`src/rtl/boot_pkg.sv`:
```
// Shared definitions for the boot copy engine: FSM encoding and default geometry.
package boot_pkg;

   localparam int BOOT_WORDS     = 32;
   localparam int BOOT_ROM_AW    = 5;
   localparam int BOOT_RAM_AW    = 12;
   localparam int BOOT_DEST_BASE = 0;

   typedef enum logic [2:0] {
      IDLE  = 3'd0,
      ADDR  = 3'd1,
      CAPT  = 3'd2,
      WRITE = 3'd3,
      DONE  = 3'd4
   } copy_state_t;

endpackage

```
`src/rtl/boot_copier.sv`:
```
// Post-reset boot copier: streams WORDS words from the boot ROM into main RAM
// starting at DEST_BASE, holds the CPU until the image is in place and keeps a
// 16-bit additive checksum of everything copied.
module boot_copier
   import boot_pkg::*;
#(
   parameter int WORDS     = BOOT_WORDS,
   parameter int ROM_AW    = BOOT_ROM_AW,
   parameter int RAM_AW    = BOOT_RAM_AW,
   parameter int DEST_BASE = BOOT_DEST_BASE
) (
   input  logic              romclk,
   input  logic              rst,
   input  logic              en,
   output logic              rom_cs,
   output logic              rom_we,
   output logic [ROM_AW-1:0] rom_addr,
   input  logic [15:0]       rom_dout,
   output logic              ram_cs,
   output logic              ram_we,
   output logic [RAM_AW-1:0] ram_addr,
   output logic [15:0]       ram_din,
   input  logic              ram_ack,
   output logic              cpu_hold,
   output logic              done,
   output logic [15:0]       checksum
);

   localparam logic [ROM_AW-1:0] LAST_IDX = ROM_AW'(WORDS - 1);
   localparam logic [RAM_AW-1:0] BASE_A   = RAM_AW'(DEST_BASE);

   copy_state_t       state_q, state_d;
   logic [ROM_AW-1:0] idx_q, idx_d;
   logic [15:0]       buf_q, buf_d;
   logic [15:0]       sum_q, sum_d;
   logic              done_q, done_d;

   // State register; rst aborts any copy in progress immediately.
   always_ff @(posedge romclk or posedge rst) begin
      if (rst) begin
         state_q <= IDLE;
      end else begin
         state_q <= state_d;
      end
   end

   // Next-state decode: one ROM read (ADDR, CAPT) then one RAM write per word.
   always_comb begin
      state_d = state_q;
      case (state_q)
         IDLE:    if (en) state_d = ADDR;
         ADDR:    state_d = CAPT;
         CAPT:    state_d = WRITE;
         WRITE:   if (ram_ack) state_d = (idx_q == LAST_IDX) ? DONE : ADDR;
         DONE:    state_d = DONE;
         default: state_d = IDLE;
      endcase
   end

   // Datapath next values: capture ROM word and accumulate checksum in CAPT,
   // advance the word index only once the RAM has accepted the write.
   always_comb begin
      idx_d  = idx_q;
      buf_d  = buf_q;
      sum_d  = sum_q;
      done_d = (state_q == DONE);
      if (state_q == CAPT) begin
         buf_d = rom_dout;
         sum_d = sum_q + rom_dout;
      end
      if ((state_q == WRITE) && ram_ack && (idx_q != LAST_IDX)) begin
         idx_d = idx_q + ROM_AW'(1);
      end
   end

   // Datapath registers. done is flopped from the DONE state so the CPU
   // release comes straight off a register, one cycle after the last write.
   always_ff @(posedge romclk or posedge rst) begin
      if (rst) begin
         idx_q  <= '0;
         buf_q  <= '0;
         sum_q  <= '0;
         done_q <= 1'b0;
      end else begin
         idx_q  <= idx_d;
         buf_q  <= buf_d;
         sum_q  <= sum_d;
         done_q <= done_d;
      end
   end

   // Output decode from registered state only; buses are zeroed when idle.
   always_comb begin
      rom_cs   = 1'b0;
      rom_we   = 1'b0;
      rom_addr = '0;
      ram_cs   = 1'b0;
      ram_we   = 1'b0;
      ram_addr = '0;
      ram_din  = '0;
      case (state_q)
         ADDR, CAPT: begin
            rom_cs   = 1'b1;
            rom_addr = idx_q;
         end
         WRITE: begin
            ram_cs   = 1'b1;
            ram_we   = 1'b1;
            ram_addr = BASE_A + RAM_AW'(idx_q);
            ram_din  = buf_q;
         end
         default: ;
      endcase
      done     = done_q;
      cpu_hold = ~done_q;
      checksum = sum_q;
   end

endmodule

```
`config.mk`:
```
export PLATFORM = ihp-sg13g2
export DESIGN_NAME = boot_copier
export DESIGN_NICKNAME = d
export VERILOG_FILES = /design/src/rtl/boot_pkg.sv /design/src/rtl/boot_copier.sv
export SDC_FILE = /design/constraint.sdc
export NUM_CORES = 1
export LEC_CHECK = 0
export BUFFER_PORTS_ARGS = -buffer_cell sg13g2_buf_2
export CORE_MARGIN = 20
export CORE_UTILIZATION = 30
export CTS_BUF_LIST = sg13g2_buf_4
export CTS_CLUSTER_DIAMETER = 150
export DETAILED_ROUTE_END_ITERATION = 16
export SLEW_MARGIN = 20
export SYNTH_ARGS = -nofsm -noshare
export SYNTH_HDL_FRONTEND = slang
export SYNTH_SLANG_ARGS = --single-unit
```
`constraint.sdc`:
```
create_clock -name romclk -period 4 [get_ports romclk]
set_clock_uncertainty 0.2 [all_clocks]
set_input_delay 0.2 -clock romclk [delete_from_list [all_inputs] [get_ports romclk]]
set_output_delay 0.2 -clock romclk [all_outputs]
set_load 0.1 [all_outputs]
```
==> metrics.log <==
INFO  metric syn_area = 0.00419 mm^2
INFO  metric seq_area_frac_synth = 0.479
INFO  metric top_level_ports = 75
INFO  metric cts_max_level = 3
INFO  metric worst_path_clk_slew = 40 ps
INFO  metric predominant_post_synthesis_flop_cell = sg13g2_dfrbpq_1
INFO  metric cts.hold.buffers_added = 18
INFO  metric route.detailed.wl_per_inst = 24.1 um
INFO  metric die_h = 158 um
INFO  metric static-leakage-power = 0.533 uW
INFO  metric place.gp.congestion = 0.506
INFO  metric total_power = 2640 uW
INFO  metric num_tap_cells = 0
INFO  metric dr.first_iter.drc_count = 82
INFO  metric final.setup.tns = 0 ps
INFO  metric drc_errors = 0
INFO  metric final_layout_size_suffix_gt1_frac = 0.218
INFO  metric insertedDiodeCount = 0
INFO  metric cp_data_required_time = 3910 ps
INFO  metric timing_hold_violations_final = 0
INFO  metric cp-end-kind = flop
INFO  metric syn-mean-instance-area = 16.4 um^2
INFO  metric grt_setup_unrepaired = no
INFO  metric postLayoutSetupSlackWorst = 1840 ps
INFO  metric layout_min_cycle_time = 2160 ps
INFO  metric detailedRoute.firstPassIterationCount = 4
INFO  metric slew-limit-headroom = 0.895
INFO  metric report.final.setup_viol = 0
INFO  metric x_dimension_of_the_die = 158 um
INFO  metric achievable-frequency = 0.462 GHz
INFO  metric cts_num_sinks = 41
INFO  metric global_route_wire_length_before_repair = 13200 um
INFO  metric ant_nets = 0
INFO  metric net_count_final = 372
INFO  metric detailroute.via_count = 1928
INFO  metric place_worst_setup_slack = 2000 ps
INFO  metric cts_made_buffers = 9
INFO  metric grt_util_all_layers = 0.0485
INFO  metric floorplan.core_area = 0.0133 mm^2
INFO  metric worstSetupPathType = in2reg
INFO  metric routed_via_density = 5.40
INFO  metric power.density = 501 mW/mm^2
INFO  metric critical_path_peak_fanout = 4
INFO  metric clk-insertion-delay-late = 240 ps
INFO  metric slowest_delay = 370 ps
INFO  metric critical-path-top-cell-by-count = sg13g2_o21ai_1
INFO  metric cts_repair_resize_count = 0
INFO  metric timing_max_transition_violations_final = 0
INFO  metric postRouteWirelength = 8600 um
INFO  metric first_global_vias = 2014
INFO  metric layout-area-overhead-vs-synth = 25.5%
INFO  metric clock_tree_from_tritoncts = built
INFO  metric drv_fanout = 0
INFO  metric grt_max_degree = 9
INFO  metric crit_chain = dlygate4sd3_1 -> buf_2 -> or2_1 -> a221oi_1 -> o21ai_1 -> o21ai_1 -> a21oi_1 -> o21ai_1 -> nand2_1 -> o21ai_1 -> mux2_1 -> xnor2_1
INFO  metric cts_buffer_depth = 2
INFO  metric tightestPinTransition = 262 ps
INFO  metric synth-warning-count = 1
INFO  metric post-cts-setup-buffer-count = 0
INFO  metric design.die.area = 0.0250 mm^2
INFO  metric critical_path_arrival = 2080 ps
INFO  metric final_core_utilization = 0.394
INFO  metric status = completed
INFO  metric num-fill-cells = 851
INFO  metric max_cap_viol_count = 0
INFO  metric dp_hpwl = 6760 um
INFO  metric antenna_found_initial = 0
INFO  metric critical-path-top-delay-family = compound AO/OA/AOI/OAI gates
INFO  metric vdd_drop_max = 0.00827 V
INFO  metric worst_setup_path_start_kind = input pin
INFO  metric initial_util = 0.314
INFO  metric crit_buf_inv = 2
INFO  metric post_synth_inst_count = 255
INFO  metric port-buffer-count = 66
INFO  metric number_of_flip_flops_and_latches_in_the_synthesized_netlist = 41
INFO  metric synth_cell_type_count = 27
INFO  metric grt_overflow_total = 0
INFO  metric cts_root_buffer = sg13g2_buf_4
INFO  metric worst_hold_path_type = reg2reg
INFO  metric fp-row-count = 30
INFO  metric crit_path_top_delay_cell = sg13g2_dlygate4sd3_1
INFO  metric period_share = 0.541
layer usage:
metal	track usage	vias to the layer above	wire, um
Metal5	0	-	0
Metal4	0	0	153
Metal3	0.0747	30	3800
Metal2	0.125	848	4640
Metal1	-	1050	-
Yosys cell counts (9+ instances only):
cell	count	area share
sg13g2_nor2_1	14	0.024
sg13g2_nand2_1	23	0.040
sg13g2_o21ai_1	17	0.037
sg13g2_dfrbpq_1	41	0.48
sg13g2_xor2_1	9	0.031
sg13g2_xnor2_1	23	0.080
sg13g2_and2_1	35	0.076
sg13g2_a21oi_1	9	0.019
sg13g2_buf_1	16	0.028
sg13g2_mux2_1	15	0.065
sg13g2_inv_1	14	0.018
per-stage QoR:
stage,cells,cell area (um^2),hold WS (ps)
global route,357,5260,93.9
floorplan,262,4240,51.7
detailed placement,323,4800,71.2
global placement,323,4800,69.9
CTS,357,5260,82.9
finish,357,5260,79.8
cell type report:
type,instances,area (um^2),share of cell area
clock inverter,7,38.1,0.00724
multi-input combinational,182,1970,0.374
clock buffer,9,131,0.0248
sequential,41,2010,0.382
timing repair buffer,96,980,0.186
inverter,14,76.2,0.0145
tie,8,58.1,0.0110
cells in the final DEF (no fill, tap or decap):
| master | instances |
|---|---|
| sg13g2_buf_2 | 66 |
| sg13g2_dfrbpq_1 | 41 |
| sg13g2_and2_1 | 35 |
| sg13g2_nand2_1 | 23 |
| sg13g2_xnor2_1 | 23 |
| sg13g2_inv_1 | 21 |
| sg13g2_dlygate4sd3_1 | 18 |
| sg13g2_o21ai_1 | 17 |
| sg13g2_mux2_1 | 15 |
| sg13g2_nor2_1 | 14 |
| sg13g2_buf_1 | 12 |
| sg13g2_xor2_1 | 9 |
| sg13g2_a21oi_1 | 9 |
| sg13g2_buf_4 | 9 |
| sg13g2_tielo | 8 |
| sg13g2_nand3_1 | 5 |
| sg13g2_a21o_1 | 5 |
| sg13g2_nor3_1 | 5 |
| sg13g2_or2_1 | 4 |
| sg13g2_nand4_1 | 3 |
| sg13g2_a221oi_1 | 3 |
| sg13g2_nor2b_1 | 2 |
| sg13g2_nand2b_1 | 2 |
| sg13g2_nand3b_1 | 2 |
| sg13g2_a22oi_1 | 2 |
| sg13g2_or3_1 | 1 |
| sg13g2_a21o_2 | 1 |
| sg13g2_nor4_2 | 1 |
| sg13g2_or2_2 | 1 |
final timing paths:
path / depth (start not counted) / from / to / slack, ps
max in group asynchronous: 4 / rst / buf_q[11]$_DFFE_PP0P_ / 2920
min in group asynchronous: 2 / rst / checksum[3]$_DFFE_PP0P_ / 140
setup / recovery: 12 / rom_dout[1] / checksum[15]$_DFFE_PP0P_ / 1840
hold / removal: 1 / state_q[2]$_DFFE_PP0P_ / state_q[0]$_DFFE_PP0P_ / 80
hold reg to reg: 1 / state_q[2]$_DFFE_PP0P_ / state_q[0]$_DFFE_PP0P_ / 80
setup reg to reg: 10 / checksum[1]$_DFFE_PP0P_ / checksum[15]$_DFFE_PP0P_ / 2060
cell families (layout without fill, tap and decap cells):
kind of cell	Yosys count	in the layout	share of synthesized area
buffers and inverters	31	126	0.0494
multiplexers	15	15	0.0649
other	1	8	0.00173
AO/OA/AOI/OAI	37	37	0.0905
AND/OR/NAND/NOR	98	98	0.203
flip-flops	41	41	0.479
XOR/XNOR	32	32	0.111
state kept, by name (all words and copies together), names as in the netlist:
signal	flops
done	1
checksum	16
state_q	3
idx_q	5
buf_q	16
where the power goes:
| group | switching, uW | internal [uW] |
|---|---|---|
| combinational | 1100 | 402 |
| clock | 100 | 87.9 |
| sequential | 110 | 832 |
| total | 1310 | 1320 |
No activity file was read; power rests on OpenSTA's default activity.
